`src/rtl/lsu_mem_ctrl.sv`:
```
// lsu_mem_ctrl: sequential load/store unit between the MEM stage and data memory.
// Accepts one request per valid/ready handshake and performs it on a chip-select /
// grant / rvalid memory port with byte enables. It stalls the pipeline, by keeping
// ready low, until the one-cycle done pulse.
// Load data is returned sign- or zero-extended. XLEN may be 32 or 64.
// Build option: define LSU_MISALIGN_SPLIT_EN to split word-crossing accesses into
// two beats. Without it, a word-crossing access completes at once with
// misalign_exc_o set and no memory traffic.
// Misalignment inside a single bus word is always served in one beat.
module lsu_mem_ctrl #(
    parameter int XLEN = 32
) (
    input  logic                clk,
    input  logic                rst_n,
    input  logic                lsu_valid_i,
    output logic                lsu_ready_o,
    input  logic                lsu_store_i,
    input  logic [2:0]          funct3_i,
    input  logic [XLEN-1:0]     addr_i,
    input  logic [XLEN-1:0]     wdata_i,
    output logic                lsu_done_o,
    output logic [XLEN-1:0]     rdata_o,
    output logic                misalign_exc_o,
    output logic                mem_cs_o,
    output logic                mem_wr_o,
    output logic [XLEN-1:0]     mem_addr_o,
    output logic [XLEN/8-1:0]   mem_mask_o,
    output logic [XLEN-1:0]     mem_wdata_o,
    input  logic                mem_gnt_i,
    input  logic                mem_rvalid_i,
    input  logic [XLEN-1:0]     mem_rdata_i
);

    localparam int NB   = XLEN / 8;
    localparam int OFFW = $clog2(NB);

`ifdef LSU_MISALIGN_SPLIT_EN
    localparam logic SPLIT_EN = 1'b1;
`else
    localparam logic SPLIT_EN = 1'b0;
`endif

    typedef enum logic [2:0] {
        S_IDLE  = 3'd0,
        S_BEAT0 = 3'd1,
        S_WAIT0 = 3'd2,
        S_BEAT1 = 3'd3,
        S_WAIT1 = 3'd4,
        S_RESP  = 3'd5
    } state_t;

    // Registered state and request context
    state_t                 state_q;
    logic                   store_q;
    logic [2:0]             funct3_q;
    logic [OFFW-1:0]        off_q;
    logic                   cross_q;
    logic [NB-1:0]          mask_hi_q;
    logic [XLEN-1:0]        wdata_hi_q;
    logic [2*XLEN-1:0]      buf_q;

    // Registered outputs
    logic                   ready_q;
    logic                   done_q;
    logic                   exc_q;
    logic [XLEN-1:0]        rdata_q;
    logic                   cs_q;
    logic                   wr_q;
    logic [XLEN-1:0]        addr_q;
    logic [NB-1:0]          mask_q;
    logic [XLEN-1:0]        wdata_q;

    // Request decode (combinational, used on accept)
    logic [OFFW-1:0]        req_off_s;
    logic [4:0]             req_size_s;
    logic [4:0]             req_end_s;
    logic                   req_cross_s;
    logic                   req_illegal_s;
    logic [XLEN-1:0]        req_base_s;
    logic [2*NB-1:0]        req_en_s;
    logic [2*XLEN-1:0]      req_wsel_s;
    logic [2*NB-1:0]        req_mask_s;
    logic [2*XLEN-1:0]      req_wdata_s;

    // Load path
    logic [2*XLEN-1:0]      buf_next_s;
    logic [XLEN-1:0]        load_raw_s;
    logic [XLEN-1:0]        load_data_s;
    logic [XLEN-1:0]        beat1_addr_s;

    // Extend the low 8<<f3[1:0] bits of raw; f3[2] selects zero extension.
    function automatic logic [XLEN-1:0] extend_load(input logic [XLEN-1:0] raw,
                                                    input logic [2:0]      f3);
        int               nbits;
        logic             sign;
        logic [XLEN-1:0]  res;
        nbits = 8 << f3[1:0];
        if (nbits > XLEN) begin
            nbits = XLEN;
        end else begin
            nbits = nbits;
        end
        sign = raw[nbits-1] & ~f3[2];
        for (int i = 0; i < XLEN; i++) begin
            if (i < nbits) begin
                res[i] = raw[i];
            end else begin
                res[i] = sign;
            end
        end
        return res;
    endfunction

    assign lsu_ready_o    = ready_q;
    assign lsu_done_o     = done_q;
    assign misalign_exc_o = exc_q;
    assign rdata_o        = rdata_q;
    assign mem_cs_o       = cs_q;
    assign mem_wr_o       = wr_q;
    assign mem_addr_o     = addr_q;
    assign mem_mask_o     = mask_q;
    assign mem_wdata_o    = wdata_q;

    // Decode the incoming request: size, offset, word crossing, legality, lanes
    always_comb begin
        req_off_s  = addr_i[OFFW-1:0];
        req_size_s = 5'd1 << funct3_i[1:0];
        req_end_s  = 5'(req_off_s) + req_size_s;
        req_cross_s = (req_end_s > 5'(NB));
        if (XLEN == 64) begin
            req_illegal_s = (funct3_i == 3'b111);
        end else begin
            req_illegal_s = (funct3_i[1:0] == 2'b11) || (funct3_i == 3'b110);
        end
        req_base_s = addr_i;
        req_base_s[OFFW-1:0] = {OFFW{1'b0}};
        req_en_s   = {(2*NB){1'b0}};
        req_wsel_s = {(2*XLEN){1'b0}};
        for (int i = 0; i < NB; i++) begin
            if (i < int'(req_size_s)) begin
                req_en_s[i]         = 1'b1;
                req_wsel_s[8*i +: 8] = wdata_i[8*i +: 8];
            end else begin
                req_en_s[i]         = 1'b0;
                req_wsel_s[8*i +: 8] = 8'h00;
            end
        end
        // Lanes beyond NB spill into the second beat
        req_mask_s  = req_en_s << req_off_s;
        req_wdata_s = req_wsel_s << {req_off_s, 3'b000};
    end

    // Merge returning read data into the two-word assembly buffer and extend it
    always_comb begin
        buf_next_s = buf_q;
        case (state_q)
            S_WAIT0: buf_next_s[XLEN-1:0]      = mem_rdata_i;
            S_WAIT1: buf_next_s[2*XLEN-1:XLEN] = mem_rdata_i;
            default: buf_next_s = buf_q;
        endcase
        load_raw_s   = XLEN'(buf_next_s >> {off_q, 3'b000});
        load_data_s  = extend_load(load_raw_s, funct3_q);
        // Second beat is the next bus word; wraps at the top of the address space
        beat1_addr_s = addr_q + XLEN'(NB);
    end

    // Access sequencer with registered memory-port and pipeline outputs
    always_ff @(posedge clk or negedge rst_n) begin
        if (!rst_n) begin
            state_q    <= S_IDLE;
            store_q    <= 1'b0;
            funct3_q   <= 3'b000;
            off_q      <= {OFFW{1'b0}};
            cross_q    <= 1'b0;
            mask_hi_q  <= {NB{1'b0}};
            wdata_hi_q <= {XLEN{1'b0}};
            buf_q      <= {(2*XLEN){1'b0}};
            ready_q    <= 1'b1;
            done_q     <= 1'b0;
            exc_q      <= 1'b0;
            rdata_q    <= {XLEN{1'b0}};
            cs_q       <= 1'b1;
            wr_q       <= 1'b1;
            addr_q     <= {XLEN{1'b0}};
            mask_q     <= {NB{1'b0}};
            wdata_q    <= {XLEN{1'b0}};
        end else begin
            case (state_q)
                S_IDLE: begin
                    done_q <= 1'b0;
                    exc_q  <= 1'b0;
                    if (lsu_valid_i && ready_q) begin
                        ready_q    <= 1'b0;
                        store_q    <= lsu_store_i;
                        funct3_q   <= funct3_i;
                        off_q      <= req_off_s;
                        cross_q    <= req_cross_s;
                        mask_hi_q  <= req_mask_s[2*NB-1:NB];
                        wdata_hi_q <= req_wdata_s[2*XLEN-1:XLEN];
                        buf_q      <= {(2*XLEN){1'b0}};
                        if (req_illegal_s) begin
                            // Unsupported size: complete quietly with zero data
                            state_q <= S_RESP;
                            done_q  <= 1'b1;
                            rdata_q <= {XLEN{1'b0}};
                        end else if (req_cross_s && !SPLIT_EN) begin
                            state_q <= S_RESP;
                            done_q  <= 1'b1;
                            exc_q   <= 1'b1;
                            rdata_q <= {XLEN{1'b0}};
                        end else begin
                            state_q <= S_BEAT0;
                            cs_q    <= 1'b0;
                            wr_q    <= ~lsu_store_i;
                            addr_q  <= req_base_s;
                            mask_q  <= req_mask_s[NB-1:0];
                            wdata_q <= req_wdata_s[XLEN-1:0];
                        end
                    end else begin
                        state_q <= S_IDLE;
                    end
                end
                S_BEAT0: begin
                    if (mem_gnt_i) begin
                        if (store_q && cross_q) begin
                            state_q <= S_BEAT1;
                            cs_q    <= 1'b0;
                            addr_q  <= beat1_addr_s;
                            mask_q  <= mask_hi_q;
                            wdata_q <= wdata_hi_q;
                        end else if (store_q) begin
                            state_q <= S_RESP;
                            cs_q    <= 1'b1;
                            done_q  <= 1'b1;
                        end else begin
                            state_q <= S_WAIT0;
                            cs_q    <= 1'b1;
                        end
                    end else begin
                        state_q <= S_BEAT0;
                    end
                end
                S_WAIT0: begin
                    if (mem_rvalid_i) begin
                        buf_q <= buf_next_s;
                        if (cross_q) begin
                            state_q <= S_BEAT1;
                            cs_q    <= 1'b0;
                            addr_q  <= beat1_addr_s;
                            mask_q  <= mask_hi_q;
                        end else begin
                            state_q <= S_RESP;
                            done_q  <= 1'b1;
                            rdata_q <= load_data_s;
                        end
                    end else begin
                        state_q <= S_WAIT0;
                    end
                end
                S_BEAT1: begin
                    if (mem_gnt_i) begin
                        cs_q <= 1'b1;
                        if (store_q) begin
                            state_q <= S_RESP;
                            done_q  <= 1'b1;
                        end else begin
                            state_q <= S_WAIT1;
                        end
                    end else begin
                        state_q <= S_BEAT1;
                    end
                end
                S_WAIT1: begin
                    if (mem_rvalid_i) begin
                        buf_q   <= buf_next_s;
                        state_q <= S_RESP;
                        done_q  <= 1'b1;
                        rdata_q <= load_data_s;
                    end else begin
                        state_q <= S_WAIT1;
                    end
                end
                S_RESP: begin
                    done_q  <= 1'b0;
                    exc_q   <= 1'b0;
                    ready_q <= 1'b1;
                    state_q <= S_IDLE;
                end
                default: begin
                    state_q <= S_IDLE;
                    done_q  <= 1'b0;
                    exc_q   <= 1'b0;
                    ready_q <= 1'b1;
                    cs_q    <= 1'b1;
                    wr_q    <= 1'b1;
                end
            endcase
        end
    end

endmodule

```
`config.mk`:
```
export PLATFORM = ihp-sg13g2
export DESIGN_NAME = lsu_mem_ctrl
export DESIGN_NICKNAME = d
export VERILOG_FILES = /design/src/rtl/lsu_mem_ctrl.sv
export SDC_FILE = /design/constraint.sdc
export NUM_CORES = 1
export LEC_CHECK = 0
export ABC_CLOCK_PERIOD_IN_PS = 1600
export BUFFER_PORTS_ARGS = -buffer_cell sg13g2_buf_2
export CAP_MARGIN = 20
export CORE_UTILIZATION = 40
export DETAILED_ROUTE_END_ITERATION = 10
export GPL_ROUTABILITY_DRIVEN = 0
export PLACE_DENSITY = 0.62
export SYNTH_ARGS = -nofsm -noshare
export SYNTH_HDL_FRONTEND = slang
export SYNTH_SLANG_ARGS = --single-unit
```
`constraint.sdc`:
```
create_clock -name clk -period 1.6 [get_ports clk]
set_input_delay 0.16 -clock clk [delete_from_list [all_inputs] [get_ports clk]]
set_output_delay 0.16 -clock clk [all_outputs]
set_load 0.01 [all_outputs]
```
`ihp-sg13g2_excerpts/config.mk`:
```
# Excerpt of ihp-sg13g2/config.mk
# A value set with ?= is a default, which the design's own settings replace.
export DONT_USE_CELLS += \
sg13g2_lgcp_1 \
sg13g2_sighold \
sg13g2_slgcp_1 \
sg13g2_dfrbp_2
export MIN_ROUTING_LAYER    ?= Metal2
export MAX_ROUTING_LAYER    ?= Metal5
```
`ihp-sg13g2_excerpts/tech.lef`:
```
# Excerpt of ihp-sg13g2/lef/sg13g2_tech.lef
LAYER Metal2
  TYPE ROUTING ;
  DIRECTION VERTICAL ;
  PITCH 0.48 ;
  WIDTH 0.20 ;
END Metal2
LAYER Metal3
  TYPE ROUTING ;
  DIRECTION HORIZONTAL ;
  PITCH 0.42 ;
  WIDTH 0.20 ;
END Metal3
LAYER Metal4
  TYPE ROUTING ;
  DIRECTION VERTICAL ;
  PITCH 0.48 ;
  WIDTH 0.20 ;
END Metal4
LAYER Metal5
  TYPE ROUTING ;
  DIRECTION HORIZONTAL ;
  PITCH 0.42 ;
  WIDTH 0.20 ;
END Metal5
# Excerpt of ihp-sg13g2/lef/sg13g2_stdcell.lef
SITE CoreSite
  CLASS CORE ;
  SIZE 0.48 BY 3.78 ;
END CoreSite
```
`ihp-sg13g2_excerpts/setRC.tcl`:
```
# Excerpt of ihp-sg13g2/setRC.tcl
# Resistance in kohm and capacitance in pF, per um of wire. Final timing uses extracted values instead.
set_layer_rc -layer Metal2 -resistance 2.53519E-03 -capacitance 1.69121E-04
set_layer_rc -layer Metal3 -resistance 1.54329E-03 -capacitance 1.82832E-04
set_layer_rc -layer Metal4 -resistance 6.31424E-04 -capacitance 1.66454E-04
set_layer_rc -layer Metal5 -resistance 6.84051E-04 -capacitance 8.57431E-05
set_wire_rc -signal -resistance 2.07259E-03 -capacitance 1.73072E-04
set_wire_rc -clock -resistance 2.48603E-03 -capacitance 1.44812E-04
```
`ihp-sg13g2_excerpts/cells.lib`:
```
/* An excerpt, not the whole library; the values are those that the flow read. Cells: for some kinds
   of gate, the type with the most total area after synthesis of run 1. It also covers part of the
   worst setup path after layout of run 1. Some of that path's arcs have their delay table, in full.
   The other tables are samples, cut to their first index points. Everything else is left out. */
/* ihp-sg13g2/lib/sg13g2_stdcell_typ_1p20V_25C.lib */
library (sg13g2_stdcell_typ_1p20V_25C) {
  delay_model : table_lookup;
  capacitive_load_unit (1,pf);
  leakage_power_unit : "1pW";
  time_unit : "1ns";
  voltage_unit : "1V";
  nom_temperature : 25;
  nom_voltage : 1.2;
  operating_conditions (sg13g2_stdcell_typ_1p20V_25C) {
    process : 1;
    temperature : 25;
    voltage : 1.2;
  }
  lu_table_template (TIMING_DELAY_7x7ds1) {
    variable_1 : input_net_transition;
    variable_2 : total_output_net_capacitance;
  }
  power_lut_template (passive_POWER_7x1ds1) {
    variable_1 : input_transition_time;
  }
  cell (sg13g2_a21oi_1) {
    area : 9.072;
    pin (Y) {
      direction : "output";
      function : "!((A1*A2)+B1)";
      timing () {
        related_pin : "A2";
        timing_sense : negative_unate;
        timing_type : combinational;
        cell_fall (TIMING_DELAY_7x7ds1) {
          index_1 ("0.0186, 0.0966, 0.174, 0.3294, 0.6408, 1.263, 2.5074");
          index_2 ("0.001, 0.0234, 0.039, 0.0648, 0.108, 0.18, 0.3");
          values ( \
            "0.0437264, 0.138243, 0.202253, 0.307777, 0.484323, 0.777835, 1.26719", \
            "0.0725252, 0.175583, 0.240124, 0.345771, 0.522307, 0.816419, 1.30523", \
            "0.0914559, 0.207923, 0.275062, 0.381905, 0.558629, 0.85247, 1.34211", \
            "0.117786, 0.261257, 0.336195, 0.449849, 0.629933, 0.924408, 1.41415", \
            "0.153592, 0.344823, 0.436272, 0.566693, 0.762833, 1.06775, 1.55973", \
            "0.200996, 0.46861, 0.587389, 0.752247, 0.983912, 1.32493, 1.84301", \
            "0.265774, 0.637842, 0.805929, 1.027, 1.32473, 1.73945, 2.33171" \
          );
        }
      }
    }
    pin (A1) {
      direction : "input";
      capacitance : 0.00301392;
    }
    pin (A2) {
      direction : "input";
      capacitance : 0.00304949;
    }
    pin (B1) {
      direction : "input";
      capacitance : 0.00287829;
    }
  }
  cell (sg13g2_a22oi_1) {
    area : 10.8486;
    cell_leakage_power : 138.865;
    pin (Y) {
      direction : "output";
      function : "!((A1*A2)+(B1*B2))";
    }
    pin (A1) {
      direction : "input";
      capacitance : 0.00310361;
    }
    pin (A2) {
      direction : "input";
      capacitance : 0.00309569;
    }
    pin (B1) {
      direction : "input";
      capacitance : 0.00303787;
    }
    pin (B2) {
      direction : "input";
      capacitance : 0.00301539;
    }
  }
  cell (sg13g2_buf_1) {
    area : 7.2576;
    pin (X) {
      direction : "output";
      function : "A";
      timing () {
        related_pin : "A";
        timing_sense : positive_unate;
        timing_type : combinational;
        cell_rise (TIMING_DELAY_7x7ds1) {
          index_1 ("0.0186, 0.0966, 0.174, 0.3294, 0.6408, 1.263, 2.5074");
          index_2 ("0.001, 0.0234, 0.039, 0.0648, 0.108, 0.18, 0.3");
          values ( \
            "0.0497009, 0.115315, 0.158891, 0.230819, 0.350969, 0.551218, 0.884669", \
            "0.0829743, 0.149228, 0.192875, 0.26469, 0.385024, 0.585176, 0.91895", \
            "0.103788, 0.170779, 0.214343, 0.286279, 0.406452, 0.606907, 0.940268", \
            "0.132908, 0.202704, 0.246186, 0.317797, 0.437829, 0.63809, 0.971759", \
            "0.172056, 0.249008, 0.292117, 0.363637, 0.483223, 0.683356, 1.01661", \
            "0.224761, 0.315172, 0.358203, 0.429152, 0.5489, 0.747993, 1.08054", \
            "0.295565, 0.406667, 0.45348, 0.525325, 0.64542, 0.845755, 1.1786" \
          );
        }
      }
    }
    pin (A) {
      direction : "input";
      capacitance : 0.00226339;
    }
  }
  cell (sg13g2_dfrbpq_1) {
    area : 48.9888;
    cell_leakage_power : 510.516;
    pin (Q) {
      direction : "output";
      function : "IQ";
      timing () {
        related_pin : "CLK";
        timing_sense : non_unate;
        timing_type : rising_edge;
        cell_fall (TIMING_DELAY_7x7ds1) {
          index_1 ("0.0186, 0.0966, 0.174, 0.3294, 0.6408, 1.263, 2.5074");
          index_2 ("0.001, 0.0234, 0.039, 0.0648, 0.108, 0.18, 0.3");
          values ( \
            "0.154285, 0.209118, 0.243731, 0.300859, 0.396453, 0.555453, 0.820278", \
            "0.191894, 0.246853, 0.281603, 0.338701, 0.434144, 0.593605, 0.857955", \
            "0.217177, 0.272107, 0.306819, 0.363899, 0.459339, 0.618299, 0.883161", \
            "0.253708, 0.308658, 0.343414, 0.400468, 0.495945, 0.654813, 0.919667", \
            "0.304544, 0.359502, 0.394272, 0.451322, 0.546755, 0.705678, 0.97054", \
            "0.373717, 0.428682, 0.463415, 0.520528, 0.615938, 0.774976, 1.03977", \
            "0.460282, 0.51517, 0.549932, 0.607023, 0.702482, 0.861511, 1.12629" \
          );
        }
      }
    }
    pin (CLK) {
      direction : "input";
      capacitance : 0.00276968;
      internal_power () {
        rise_power (passive_POWER_7x1ds1) {
          index_1 ("0.0186, 0.0966, 0.174");
          values ( \
            "0.0110468, 0.0106605, 0.0106869" \
          );
        }
      }
    }
    pin (D) {
      direction : "input";
      capacitance : 0.00141962;
    }
    pin (RESET_B) {
      direction : "input";
      capacitance : 0.00508666;
    }
    ff (IQ,IQN) {
      clear : "RESET_B'";
      clocked_on : "CLK";
      next_state : "D";
    }
  }
  cell (sg13g2_mux4_1) {
    area : 38.1024;
    cell_leakage_power : 464.975;
    pin (X) {
      direction : "output";
      function : "(A0*(!S0*!S1))+(A1*(S0*!S1))+(A2*(!S0*S1))+(A3*(S0*S1))";
    }
    pin (A0) {
      direction : "input";
      capacitance : 0.0027824;
    }
    pin (A1) {
      direction : "input";
      capacitance : 0.00275974;
    }
    pin (A2) {
      direction : "input";
      capacitance : 0.00278105;
    }
    pin (A3) {
      direction : "input";
      capacitance : 0.00284281;
    }
    pin (S0) {
      direction : "input";
      capacitance : 0.00824878;
    }
    pin (S1) {
      direction : "input";
      capacitance : 0.00501805;
    }
  }
  cell (sg13g2_nand2b_1) {
    area : 9.072;
    cell_leakage_power : 128.618;
    pin (Y) {
      direction : "output";
      function : "!(!A_N*B)";
    }
    pin (A_N) {
      direction : "input";
      capacitance : 0.00224218;
    }
    pin (B) {
      direction : "input";
      capacitance : 0.00302537;
    }
  }
  cell (sg13g2_o21ai_1) {
    area : 9.072;
    cell_leakage_power : 126.64;
    pin (Y) {
      direction : "output";
      function : "!((A1+A2)*B1)";
    }
    pin (A1) {
      direction : "input";
      capacitance : 0.00337155;
    }
    pin (A2) {
      direction : "input";
      capacitance : 0.0033406;
    }
    pin (B1) {
      direction : "input";
      capacitance : 0.00320963;
    }
  }
}
```
# Use of the excerpt's cells after synthesis of run 1
# cell_type n total_area_um2
set synth_cells_by_type {}
lappend synth_cells_by_type {dfrbpq_1 196 9601.8}
lappend synth_cells_by_type {mux4_1 38 1447.9}
lappend synth_cells_by_type {a22oi_1 118 1280.1}
lappend synth_cells_by_type {nand2b_1 78 707.6}
lappend synth_cells_by_type {o21ai_1 78 707.6}
lappend synth_cells_by_type {a21oi_1 62 562.5}
lappend synth_cells_by_type {buf_1 48 348.4}
lappend synth_cells_by_type {{other types (30)} 684 7027.2}
lappend synth_cells_by_type {{all cells} 1302 21683.1}

# Cell delays on the worst setup path of the routed design of run 1
# With extracted wires. A load is pins plus wire; the timer also models wire resistance, so a delay can differ from the table's value at that load.
dict set report layout_launch {
  path_type {reg-to-reg}
  launch_clk_at_ns 0.3757
}
# cell_type pins edge_in_out wire_delay_in_ns input_transition_ns fanout output_load_pF arc_delay_ns t_out_ns
set layout_arcs {}
lappend layout_arcs {dfrbpq_1 {CLK to Q} {rise to fall} 0.0000 0.0279 5 0.0196 0.2042 0.5799}
lappend layout_arcs {nor2_1 {A to Y} {fall to rise} 0.0002 0.0679 5 0.0328 0.2466 0.8267}
lappend layout_arcs {buf_1 {A to X} {rise to rise} 0.0003 0.2797 7 0.0372 0.2306 1.0576}
lappend layout_arcs {a21oi_1 {A2 to Y} {rise to fall} 0.0002 0.1578 1 0.0050 0.1077 1.1655}
lappend layout_arcs {nor4_1 {A to Y} {fall to rise} 0.0000 0.0697 2 0.0213 0.3744 1.5399}
lappend layout_arcs {a22oi_1 {B1 to Y} {rise to fall} 0.0005 0.3996 1 0.0106 0.1779 1.7184}
lappend layout_arcs {nand4_1 {D to Y} {fall to rise} 0.0002 0.1505 1 0.0022 0.0860 1.8045}
dict set report layout_capture {
  arrival_time_ns 1.8045
  required_ns 1.8528
  setup_slack_ns 0.0482
}

==> results by group, run 1 <==
Run status
  • Failing checks: max-fanout violations
  • Status: complete, but fails checks

Clock tree
  • CTS tree: done
  • Clk Tree Root Cell: buf_8
  • CTS Buf Count: 49
  • Post-CTS setup buffer count: 0
  • Clk Latency, worst-skew pair: 0.38 ns
  • Worst-path clk slew: 0.03 ns
  • Clock sinks: 196
  • H-tree depth: 5
  • Buffer levels on the longest clock path: 3

Timing
  • Achievable Freq: 644.4 MHz
  • Slew Limit Fails: 0
  • RSZ-0062 raised after global routing: false
  • Final hold violation count: 0
  • Slew HR: 0.8402
  • TNS Setup: 0 ns
  • Clock skew: 0.007769 ns
  • Tcrit/Tclk final: 0.9699
  • Worst slew pin tran: 0.4008 ns
  • Final setup margin: 0.04824 ns
  • Pins over their fanout limit: 1
  • Setup violations, final: 0
  • Fin crit period: 1.552 ns

Layout
  • Commonest non-fill, non-tap cell in the layout: buf_2
  • Nets@finish: 1,808
  • Layout area overhead: 21.36%
  • # diodes: 0
  • Commonest non-fill, non-tap cells in the layout: 253 x buf_2, 196 x dfrbpq_1, 167 x buf_1
  • Filler instances: 3,136
  • Post-layout util: 0.4913
  • Layout cell share with drive strength beyond 1: 0.2000

Floorplanning
  • Die height: 267.9 µm
  • Die width: 267.9 µm
  • Cell Rows: 61
  • Tapcells: 0
  • Initial Utilization: 0.4049
  • Die Area: 71,740 µm²
  • IO Count: 210
  • Core ar.: 53,570 µm²

Synthesis
  • Post-Synthesis Cells: 1,302
  • Register area share after synthesis: 0.4428
  • Synth Cell Area: 21,690 µm²
  • Yosys top cell by area: dfrbpq_1
  • Synth top area share: 0.4428
  • Yosys Warn Count: 1
  • Yosys reg bits: 196
  • Area contributors post-synth: dfrbpq_1 44%, mux4_1 6.7%, a22oi_1 5.9%
  • Netlist cell types: 37
  • Syn Area/Cell: 16.66 µm²

Setup path
  • Worst reg2reg path depth: 6
  • Worst Setup End Kind: register
  • Crit Path Class: register to register
  • FF-to-FF Start: state_q[0]$_DFF_PN0_
  • Slowest stage delay, CP: 0.37 ns
  • Worst endpoint required time: 1.85 ns
  • CP max stage cell: nor4_1
  • Arrival time at the worst endpoint: 1.80 ns
  • Crit Path Max Fanout: 7
  • Reg2reg setup slack: 0.05 ns
  • Cell chain of the critical path: nor2_1 -> buf_1 -> a21oi_1 -> nor4_1 -> a22oi_1 -> nand4_1
  • CP Launch Type: register
  • FF-to-FF End: rdata_o[25]$_DFFE_PN0P_

Worst hold path
  • WHS Path Cells: 3
  • Hold Path Sink: mem_addr_o[29]$_DFFE_PN0P_
  • Hold Path Class: input port to register
  • HP Start: addr_i[29]

Placed design
  • Pre-CTS WS: 0.03630 ns
  • Post-DP HPWL: 43,210 µm
  • Port Buf Inserts: 207

GRT
  • First-pass GRT wire length: 82,240 µm
  • Initial antenna violation count: 0
  • Vias in the first global route: 11,755
  • Congestion Overflow GR: 0
  • Largest net degree at the start of global routing: 17
  • Gr usage total: 0.09784

Drt
  • Wire per inst: 31.95 µm
  • DR DRC count: 0
  • DRT iter0 DRCs: 659
  • Drt total wl: 54,480 µm
  • Via count: 11,286
  • DRT Pass-1 Iters: 5
  • Vias per inst: 6.619
  • Routed Antenna Nets: 0

Power and ir drop
  • Power density cells: 881.8 nW/µm²
  • Worst VDD drop: 20.32 mV
  • Leakage Power: 1863 nW

Flow run
  • Max Cap Violations: 0
[state kept, by name, summed over array words and instances (netlist names), 2 cells and up]
| register | flops |
|---|---|
| mask_hi_q | 3 |
| mem_mask_o | 4 |
| funct3_q | 3 |
| off_q | 2 |
| rdata_o | 32 |
| buf_q | 56 |
| mem_wdata_o | 32 |
| mem_addr_o | 30 |
| wdata_hi_q | 24 |
| state_q | 3 |
[stage by stage]
step	total power, mW	hold slack (ns)	instance area [µm²]	instances
2_1_floorplan	15.73	0.2570	21690	1303
3_3_place_gp	18.45	0.2713	24100	1611
3_5_place_dp	18.56	0.2769	24100	1611
4_1_cts	23.20	0.002130	26270	1704
5_1_grt	24.42	0.004805	26320	1705
6_report	23.21	0.02646	26320	1705
[worst max-delay path, delay by kind of cell, from the launching register on]
family	cells	cell delay (ns)
compound gates	2	0.29
simple gates	3	0.71
buf+inv	1	0.23
flops	1	0.20
[what timing repair did]
action | CTS | global route
gates resized for setup | 0 | 11
hold buffers | 40 | 1
hold endpoints to repair | 41 | 1
endpoints found under the setup margin | 0 | 33
[per-layer routing]
metal,up-vias,wire (µm),GRT usage
Metal1,5662,-,-
Metal2,5313,26720,0.2292
Metal3,305,26040,0.1665
Metal4,6,1634,0.001199
Metal5,-,82,0.0004292
[layout make-up]
cell class	instances	area, µm²	area share
clock inverter	4	21.77	0.0008272
inverter	105	575.2	0.02185
tie	2	14.52	0.0005515
clock buffer	49	1504	0.05715
timing repair buffer	478	4496	0.1708
multi-input combinational	871	10110	0.3840
sequential	196	9602	0.3648
[kinds of logic after synthesis]
family | share of synthesized area
other cells | 0.0003347
compound gates | 0.1544
buf+inv | 0.09154
simple gates | 0.1997
mux | 0.1111
flops | 0.4428
[cells in the mapped netlist]
library cell	number
a21o_1	48
a21oi_1	62
a21oi_2	2
a221oi_1	11
a22oi_1	118
and2_1	38
and3_1	5
and4_1	1
buf_1	48
buf_2	46
buf_4	20
buf_8	15
dfrbpq_1	196
inv_1	103
inv_2	2
mux2_1	53
mux4_1	38
nand2_1	84
nand2_2	1
nand2b_1	78
nand3_1	70
nand3b_1	6
nand4_1	43
nor2_1	26
nor2_2	2
nor2b_1	13
nor2b_2	2
nor3_1	15
nor3_2	5
nor4_1	31
nor4_2	5
o21ai_1	78
or2_1	24
or2_2	1
or3_1	3
or4_1	8
tielo	1
[worst max-delay path by stage]
| stage | startpoint | endpoint | slack, ns |
|---|---|---|---|
| after floorplan | mem_addr_o[13]$_DFFE_PN0P_ | mem_addr_o[31]$_DFFE_PN0P_ | 0.32 |
| after global placement | state_q[2]$_DFF_PN0_ | rdata_o[21]$_DFFE_PN0P_ | 0.08 |
| after detailed placement | addr_i[0] | mem_wdata_o[11]$_DFFE_PN0P_ | 0.04 |
| after CTS | addr_i[0] | mem_wdata_o[11]$_DFFE_PN0P_ | 0.06 |
| after global routing | state_q[1]$_DFF_PN0_ | mem_addr_o[8]$_DFFE_PN0P_ | 0.004 |
| final | state_q[0]$_DFF_PN0_ | rdata_o[25]$_DFFE_PN0P_ | 0.05 |
[power breakdown]
| group | total [mW] | switching [mW] | internal, mW |
|---|---|---|---|
| Clock | 4.56 | 1.58 | 2.98 |
| Sequential | 10.4 | 0.963 | 9.42 |
| Combinational | 8.27 | 4.34 | 3.93 |
Note: power is estimated with default switching activity, not from simulation.
==> run 2: changes to the inputs <==
--- a/config.mk
+++ b/config.mk
@@ -8,10 +8,12 @@
 export ABC_CLOCK_PERIOD_IN_PS = 1600
 export BUFFER_PORTS_ARGS = -buffer_cell sg13g2_buf_2
 export CAP_MARGIN = 20
+export CELL_PAD_IN_SITES_DETAIL_PLACEMENT = 1
+export CELL_PAD_IN_SITES_GLOBAL_PLACEMENT = 1
 export CORE_UTILIZATION = 40
 export DETAILED_ROUTE_END_ITERATION = 10
 export GPL_ROUTABILITY_DRIVEN = 0
-export PLACE_DENSITY = 0.62
+export PLACE_DENSITY = 0.75
 export SYNTH_ARGS = -nofsm -noshare
 export SYNTH_HDL_FRONTEND = slang
 export SYNTH_SLANG_ARGS = --single-unit
==> results by group, run 2 (synthesized netlist as in run 1, its figures left out) <==
GRT
  • First-pass GRT wire length: 90,370 µm (was 82,240 µm)
  • Gr usage total: 0.1074 (was 0.09784)
  • Largest net degree at the start of global routing: 17 (unchanged)
  • Vias in the first global route: 12,265 (was 11,755)
  • Initial antenna violation count: 0 (unchanged)
  • Congestion Overflow GR: 0 (unchanged)

Placed design
  • Port Buf Inserts: 207 (unchanged)
  • Post-DP HPWL: 46,660 µm (was 43,210 µm)

Clock tree
  • CTS Buf Count: 49 (unchanged)
  • Clk Latency, worst-skew pair: 0.38 ns (about the same)
  • Worst-path clk slew: 0.03 ns (about the same)
  • Clock sinks: 196 (unchanged)
  • CTS tree: done (unchanged)
  • Clk Tree Root Cell: buf_8 (unchanged)
  • Buffer levels on the longest clock path: 3 (unchanged)
  • H-tree depth: 5 (unchanged)

Timing
  • TNS Setup: 0 ns (unchanged)
  • Setup violations, final: 0 (unchanged)
  • Slew HR: 0.8385 (was 0.8402)
  • Clock skew: 0.008590 ns (was 0.007769 ns)
  • Fin crit period: 1.518 ns (was 1.552 ns)
  • Achievable Freq: 658.6 MHz (was 644.4 MHz)
  • Slew Limit Fails: 0 (unchanged)
  • Pins over their fanout limit: 1 (unchanged)
  • Tcrit/Tclk final: 0.9490 (was 0.9699)
  • Worst slew pin tran: 0.4049 ns (was 0.4008 ns)
  • RSZ-0062 raised after global routing: false (unchanged)
  • Final hold violation count: 0 (unchanged)

Setup path
  • Worst endpoint required time: 1.84 ns (was 1.85 ns)
  • Worst reg2reg path depth: 8 (was 6)
  • Crit Path Max Fanout: 8 (was 7)
  • Worst Setup End Kind: register (unchanged)
  • Crit Path Class: input port to register (was register to register)
  • Arrival time at the worst endpoint: 1.76 ns (was 1.80 ns)
  • FF-to-FF End: mem_addr_o[8]$_DFFE_PN0P_ (was rdata_o[25]$_DFFE_PN0P_)
  • Reg2reg setup slack: 0.10 ns (was 0.05 ns)
  • FF-to-FF Start: state_q[0]$_DFF_PN0_ (unchanged)
  • CP Launch Type: input port (was register)

Floorplanning
  • Die width: 267.9 µm (unchanged)
  • Core ar.: 53,570 µm² (unchanged)
  • IO Count: 210 (unchanged)
  • Cell Rows: 61 (unchanged)
  • Die height: 267.9 µm (unchanged)
  • Tapcells: 0 (unchanged)
  • Initial Utilization: 0.4049 (unchanged)
  • Die Area: 71,740 µm² (unchanged)

Layout
  • Largest register by flop count: buf_q (unchanged)
  • Post-layout util: 0.4908 (was 0.4913)
  • Multi-input gate area: 10,110 µm² (about the same)
  • Largest register FFs: 56 (unchanged)
  • Layout cell share with drive strength beyond 1: 0.2068 (was 0.2000)
  • # diodes: 0 (unchanged)
  • Reg area: 9607 µm² (was 9602 µm²)
  • Layout area overhead: 21.22% (was 21.36%)
  • Commonest non-fill, non-tap cell in the layout: buf_2 (unchanged)
  • Nets@finish: 1,805 (was 1,808)
  • Filler instances: 3,635 (was 3,136)
  • Commonest non-fill, non-tap cells in the layout: 255 x buf_2, 193 x dfrbpq_1, 169 x buf_1 (was 253 x buf_2, 196 x dfrbpq_1, 167 x buf_1)

Power and ir drop
  • Leakage Power: 1715 nW (was 1863 nW)
  • Overall Power: 23.56 mW (was 23.21 mW)
  • Power density cells: 896.1 nW/µm² (was 881.8 nW/µm²)
  • Worst VDD drop: 12.72 mV (was 20.32 mV)

Drt
  • Metal3 wire length: 26,910 µm (was 26,040 µm)
  • Metal2 Routed Length: 30,390 µm (was 26,720 µm)
  • Via count: 11,550 (was 11,286)
  • Wire per inst: 34.98 µm (was 31.95 µm)
  • DRT iter0 DRCs: 637 (was 659)
  • Routed Antenna Nets: 0 (unchanged)
  • Metal4 Routed Length: 2228 µm (was 1634 µm)
  • Vias per inst: 6.786 (was 6.619)
  • DR DRC count: 0 (unchanged)
  • DRT Pass-1 Iters: 5 (unchanged)
  • Drt total wl: 59,530 µm (was 54,480 µm)

Worst hold path
  • Hold Path Sink: buf_q[25]$_DFFE_PN0P_ (was mem_addr_o[29]$_DFFE_PN0P_)
  • Hold Path Class: input port to register (unchanged)
  • WHS Path Cells: 3 (unchanged)
  • HP Start: mem_rdata_i[25] (was addr_i[29])

Run status
  • Status: complete, but fails checks (unchanged)
  • Failing checks: max-fanout violations (unchanged)

Flow run
  • Max Cap Violations: 0 (unchanged)
-- run 2: cell count changes in the layout (fill, tap and decap cells not counted), sizes merged --
| cell | change |
|---|---|
| dlygate4sd3 | -10 |
| buf | +7 |
-- run 2: layout make-up --
type | count | share of cell area
multi-input cells | 871 | 0.3845
flip-flops and latches | 196 | 0.3655
repair buffers | 475 | 0.1694
clock buffers | 49 | 0.05722
inverters | 105 | 0.02202
clock inverters | 4 | 0.0008282
tie cells | 2 | 0.0005521
-- run 2: metal layers --
metal   track usage  part of all wire  vias up
Metal1            -                 -     5659
Metal2       0.2651              0.51     5558
Metal3       0.1719              0.45      333
Metal4     0.002339             0.037        0
Metal5            0                 0        -
-- run 2: per-stage QoR --
step / hold slack (ns) / std cells / setup slack, ns / area, µm²
2_1_floorplan: 0.2570 / 1303 / 0.3250 / 21690
6_report: 0.02439 / 1702 / 0.08160 / 26290
3_3_place_gp: 0.2716 / 1610 / -0.02503 / 24150
3_5_place_dp: 0.2757 / 1611 / -0.09321 / 24150
5_1_grt: 0.009386 / 1702 / 0.001561 / 26290
4_1_cts: 0.0004723 / 1695 / 0.01458 / 26190
-- run 2: how the worst max path moves through the flow --
stage,startpoint,endpoint,slack (ns),cells after the start
floorplan,mem_addr_o[13]$_DFFE_PN0P_,mem_addr_o[31]$_DFFE_PN0P_,0.32,7
detailed placement,addr_i[1],mem_wdata_o[27]$_DFFE_PN0P_,-0.09,7
global placement,addr_i[1],mem_wdata_o[14]$_DFFE_PN0P_,-0.03,7
CTS,funct3_i[2],mem_wdata_o[12]$_DFFE_PN0P_,0.01,8
finish,funct3_i[2],mem_addr_o[8]$_DFFE_PN0P_,0.08,10
global route,mem_addr_o[8]$_DFFE_PN0P_,mem_addr_o[22]$_DFFE_PN0P_,0.002,6
-- run 2: power breakdown --
part           total, mW  internal, mW  switching [mW]
registers           10.4          9.43           0.991
clock network       4.55          2.98            1.57
logic               8.58          4.00            4.58
-- run 2: worst max-delay path, cell delays in order --
cell and delay [ns]:
dlygate4sd3_1 0.36, buf_2 0.10, or4_1 0.18, nand3_1 0.10, buf_1 0.18, a21o_2 0.22, buf_1 0.12, buf_2 0.14
nand3_1 0.11, a22oi_1 0.11
-- run 2: what timing repair did --
item	4_1_cts	5_1_grt
endpoints found under the hold margin	33	0
pin swaps	0	5
gates resized for setup	2	19
hold buffers	31	0
setup buffers	0	7
endpoints found under the setup margin	8	92
==> run 3: changes to the inputs <==
--- a/config.mk
+++ b/config.mk
@@ -5,6 +5,7 @@
 export SDC_FILE = /design/constraint.sdc
 export NUM_CORES = 1
 export LEC_CHECK = 0
+export ABC_AREA = 1
 export ABC_CLOCK_PERIOD_IN_PS = 1600
 export BUFFER_PORTS_ARGS = -buffer_cell sg13g2_buf_2
 export CAP_MARGIN = 20
@@ -13,7 +14,7 @@
 export CORE_UTILIZATION = 40
 export DETAILED_ROUTE_END_ITERATION = 10
 export GPL_ROUTABILITY_DRIVEN = 0
-export PLACE_DENSITY = 0.75
+export PLACE_DENSITY = 0.78
 export SYNTH_ARGS = -nofsm -noshare
 export SYNTH_HDL_FRONTEND = slang
 export SYNTH_SLANG_ARGS = --single-unit
==> results by group, run 3 <==
Clock tree
  • CTS Buf Count: 49 (unchanged)
  • Buffer levels on the longest clock path: 3 (unchanged)
  • CTS tree: done (unchanged)
  • Clock sinks: 196 (unchanged)
  • Worst-path clk slew: 0.03 ns (about the same)
  • Clk Latency, worst-skew pair: 0.38 ns (about the same)
  • H-tree depth: 5 (unchanged)
  • Clk Tree Root Cell: buf_8 (unchanged)

Power and ir drop
  • Switching Share: 0.3385 (was 0.3032)
  • Seq pwr share: 0.408 (was 0.442)
  • Leakage Power: 1342 nW (was 1715 nW)
  • Internal Power: 16.97 mW (was 16.41 mW)
  • Part of the power in the clock network: 0.178 (was 0.193)
  • Worst VDD drop: 19.80 mV (was 12.72 mV)
  • Power density cells: 976.2 nW/µm² (was 896.1 nW/µm²)
  • Comb power frac: 0.414 (was 0.364)
  • Sw Pwr: 8.684 mW (was 7.143 mW)

Timing
  • Slew Limit Fails: 0 (unchanged)
  • Worst hold slack: 0.03983 ns (was 0.02439 ns)
  • Achievable Freq: 513.0 MHz (was 658.6 MHz)
  • Final setup margin: -0.3495 ns (was 0.08160 ns)
  • Worst slew pin tran: 0.2896 ns (was 0.4049 ns)
  • Pins over their fanout limit: 1 (unchanged)
  • Slew HR: 0.8845 (was 0.8385)
  • Fin crit period: 1.949 ns (was 1.518 ns)
  • Setup violations, final: 39 (was 0)
  • RSZ-0062 raised after global routing: true (was false)
  • Final hold violation count: 0 (unchanged)
  • Tcrit/Tclk final: 1.218 (was 0.9490)
  • Clock skew: 0.009211 ns (was 0.008590 ns)

Worst hold path
  • HP Start: addr_i[8] (was mem_rdata_i[25])
  • Hold Path Class: input port to register (unchanged)

Synthesis
  • Yosys top cell by area: dfrbpq_1 (unchanged)
  • Post-Synthesis Cells: 1,405 (was 1,302)
  • Synth Cell Area: 19,540 µm² (was 21,690 µm²)
  • Synth top area share: 0.4913 (was 0.4428)
  • Yosys Warn Count: 1 (unchanged)
  • Area contributors post-synth: dfrbpq_1 49%, o21ai_1 13%, nand2_1 9.2% (was dfrbpq_1 44%, mux4_1 6.7%, a22oi_1 5.9%)
  • Top_reg_cell synth: dfrbpq_1 (unchanged)
  • Yosys reg bits: 196 (unchanged)
  • Netlist cell types: 24 (was 37)
  • Top-count cell post-synth: o21ai_1 (was dfrbpq_1)
  • Syn Area/Cell: 13.91 µm² (was 16.66 µm²)
  • Post-synth top cells: 283 x o21ai_1, 249 x nand2_1, 196 x dfrbpq_1, 182 x inv_1, 107 x a21oi_1 (was 196 x dfrbpq_1, 118 x a22oi_1, 103 x inv_1, 84 x nand2_1)
  • Register area share after synthesis: 0.4913 (was 0.4428)

Floorplanning
  • Core ar.: 48,300 µm² (was 53,570 µm²)
  • Die height: 256.0 µm (was 267.9 µm)
  • Cell Rows: 58 (was 61)
  • Die Area: 65,560 µm² (was 71,740 µm²)
  • IO Count: 210 (unchanged)
  • Initial Utilization: 0.4046 (was 0.4049)
  • Die width: 256.0 µm (was 267.9 µm)
  • Tapcells: 0 (unchanged)

Drt
  • Wire per inst: 29.73 µm (was 34.98 µm)
  • Via count: 11,840 (was 11,550)
  • DRT iter0 DRCs: 737 (was 637)
  • DRT Pass-1 Iters: 5 (unchanged)
  • Drt total wl: 57,970 µm (was 59,530 µm)
  • Routed Antenna Nets: 0 (unchanged)
  • Vias per inst: 6.072 (was 6.786)
  • DR DRC count: 0 (unchanged)

Layout
  • Largest register FFs: 56 (unchanged)
  • Commonest non-fill, non-tap cells in the layout: 283 x o21ai_1, 265 x buf_2, 247 x buf_1 (was 255 x buf_2, 193 x dfrbpq_1, 169 x buf_1)
  • Layout cell share with drive strength beyond 1: 0.2231 (was 0.2068)
  • Post-layout util: 0.5441 (was 0.4908)
  • Nets@finish: 2,052 (was 1,805)
  • Largest register by flop count: buf_q (unchanged)
  • # diodes: 0 (unchanged)
  • Commonest non-fill, non-tap cell in the layout: o21ai_1 (was buf_2)
  • Layout area overhead: 34.47% (was 21.22%)
  • Design area: 26,280 µm² (was 26,290 µm²)

GRT
  • Initial antenna violation count: 0 (unchanged)
  • Largest net degree at the start of global routing: 17 (unchanged)
  • Gr usage total: 0.1120 (was 0.1074)
  • Congestion Overflow GR: 0 (unchanged)
  • Vias in the first global route: 12,007 (was 12,265)
  • First-pass GRT wire length: 85,900 µm (was 90,370 µm)

Setup path
  • FF-to-FF End: mem_addr_o[31]$_DFFE_PN0P_ (was mem_addr_o[8]$_DFFE_PN0P_)
  • FF-to-FF Start: mem_addr_o[2]$_DFFE_PN0P_ (was state_q[0]$_DFF_PN0_)
  • Crit Path Max Fanout: 3 (was 8)
  • CP Launch Type: register (was input port)
  • Arrival time at the worst endpoint: 2.21 ns (was 1.76 ns)
  • Worst endpoint required time: 1.86 ns (was 1.84 ns)
  • Worst reg2reg path depth: 14 (was 8)
  • Reg2reg setup slack: -0.35 ns (was 0.10 ns)
  • Crit Path Class: register to register (was input port to register)
  • Critical Path End: mem_addr_o[31]$_DFFE_PN0P_ (was mem_addr_o[8]$_DFFE_PN0P_)
  • Worst Setup End Kind: register (unchanged)
  • Crit path from: mem_addr_o[2]$_DFFE_PN0P_ (was funct3_i[2])

Placed design
  • Placed inst area: 23,240 µm² (was 24,150 µm²)
  • Port Buf Inserts: 207 (unchanged)
  • Post-DP HPWL: 44,390 µm (was 46,660 µm)

Run status
  • Failing checks: max-fanout violations, negative setup slack (was max-fanout violations)
  • Status: complete, but fails checks (unchanged)

Flow run
  • Max Cap Violations: 0 (unchanged)
[run 3: cell count changes in the layout (fill, tap and decap cells not counted), moves of 35 or more]
cell,before,now
o21ai_1,78,283
a22oi_1,118,59
nand2_1,84,225
mux2_1,53,9
nand3_1,70,30
nand2b_1,78,38
nor2_1,25,71
buf_1,169,247
mux4_1,38,0
a21o_1,46,4
nand4_1,43,8
inv_1,107,175
[run 3: worst min-delay path by stage]
stage / depth (start not counted) / slack [ns] / endpoint
finish: 3 / 0.04 / mem_addr_o[8]$_DFFE_PN0P_
global route: 3 / 0.01 / mem_addr_o[24]$_DFFE_PN0P_
detailed placement: 2 / 0.28 / buf_q[18]$_DFFE_PN0P_
CTS: 3 / 0.001 / mem_addr_o[19]$_DFFE_PN0P_
global placement: 2 / 0.28 / buf_q[8]$_DFFE_PN0P_
floorplan: 0 / 0.26 / buf_q[0]$_DFFE_PN0P_
[run 3: cell families after synthesis]
family / after synthesis / synth area share
AOI/OAI and AO/OA: 471 / 0.2298
and+or+nand+nor: 445 / 0.1790
buffers and inverters: 280 / 0.08894
DFF: 196 / 0.4913
muxes: 9 / 0.008356
xor gates and xnor gates: 3 / 0.002228
other: 1 / 0.0003714
[run 3: layout make-up]
type / instances / area [µm²]
Multi-Input combinational cell: 928 / 8428
Clock buffer: 50 / 1511
Sequential cell: 196 / 9609
Inverter: 182 / 1018
Tie cell: 2 / 14.52
Fill cell: 3436 / 22020
Clock inverter: 4 / 21.77
Timing Repair Buffer: 588 / 5679
[run 3: power groups by stage]
stage               logic, mW  registers, mW  clock network [mW]
finish                   10.6           10.5                4.57
global route             11.7           10.6                4.82
CTS                      9.84           10.5                4.60
detailed placement       9.56           10.5                   0
global placement         9.26           10.4                   0
floorplan                5.09           10.5                   0
[run 3: layer usage]
layer   vias to the layer above  track usage  wire, µm
Metal3                      307       0.1591     22890
Metal1                     5920            -         -
Metal4                        2     0.002644      2140
Metal2                     5611       0.3014     32920
Metal5                        -            0        10
[run 3: metrics by stage]
stage	setup TNS, ns	setup WS [ns]	std cells	total power, mW
global route	-10.37	-0.4866	1950	27.11
global placement	-4.635	-0.1374	1820	19.70
floorplan	-1.709	-0.3018	1406	15.55
detailed placement	-6.764	-0.2142	1820	20.05
CTS	-1.486	-0.1748	1919	24.90
finish	-5.236	-0.3495	1950	25.66
[run 3: repair_timing]
| item | 4_1_cts | 5_1_grt |
|---|---|---|
| hold buffers | 26 | 6 |
| gates resized for setup | 35 | 101 |
| setup buffers | 21 | 32 |
| endpoints found under the setup margin | 67 | 146 |
| pin swaps | 10 | 49 |
| endpoints found under the hold margin | 27 | 6 |
[run 3: critical path, stage by stage (launching register included)]
cell and delay, ns:
dfrbpq_2 0.18, nand3_1 0.12, nor3_2 0.14, nand4_1 0.18, nor3_2 0.16, nand4_1 0.13, buf_2 0.11, nor3_2 0.09
nand4_1 0.17, nor3_2 0.16, buf_1 0.11, nand4_1 0.11, nand3_1 0.07, nand2_1 0.07, nand2_2 0.04
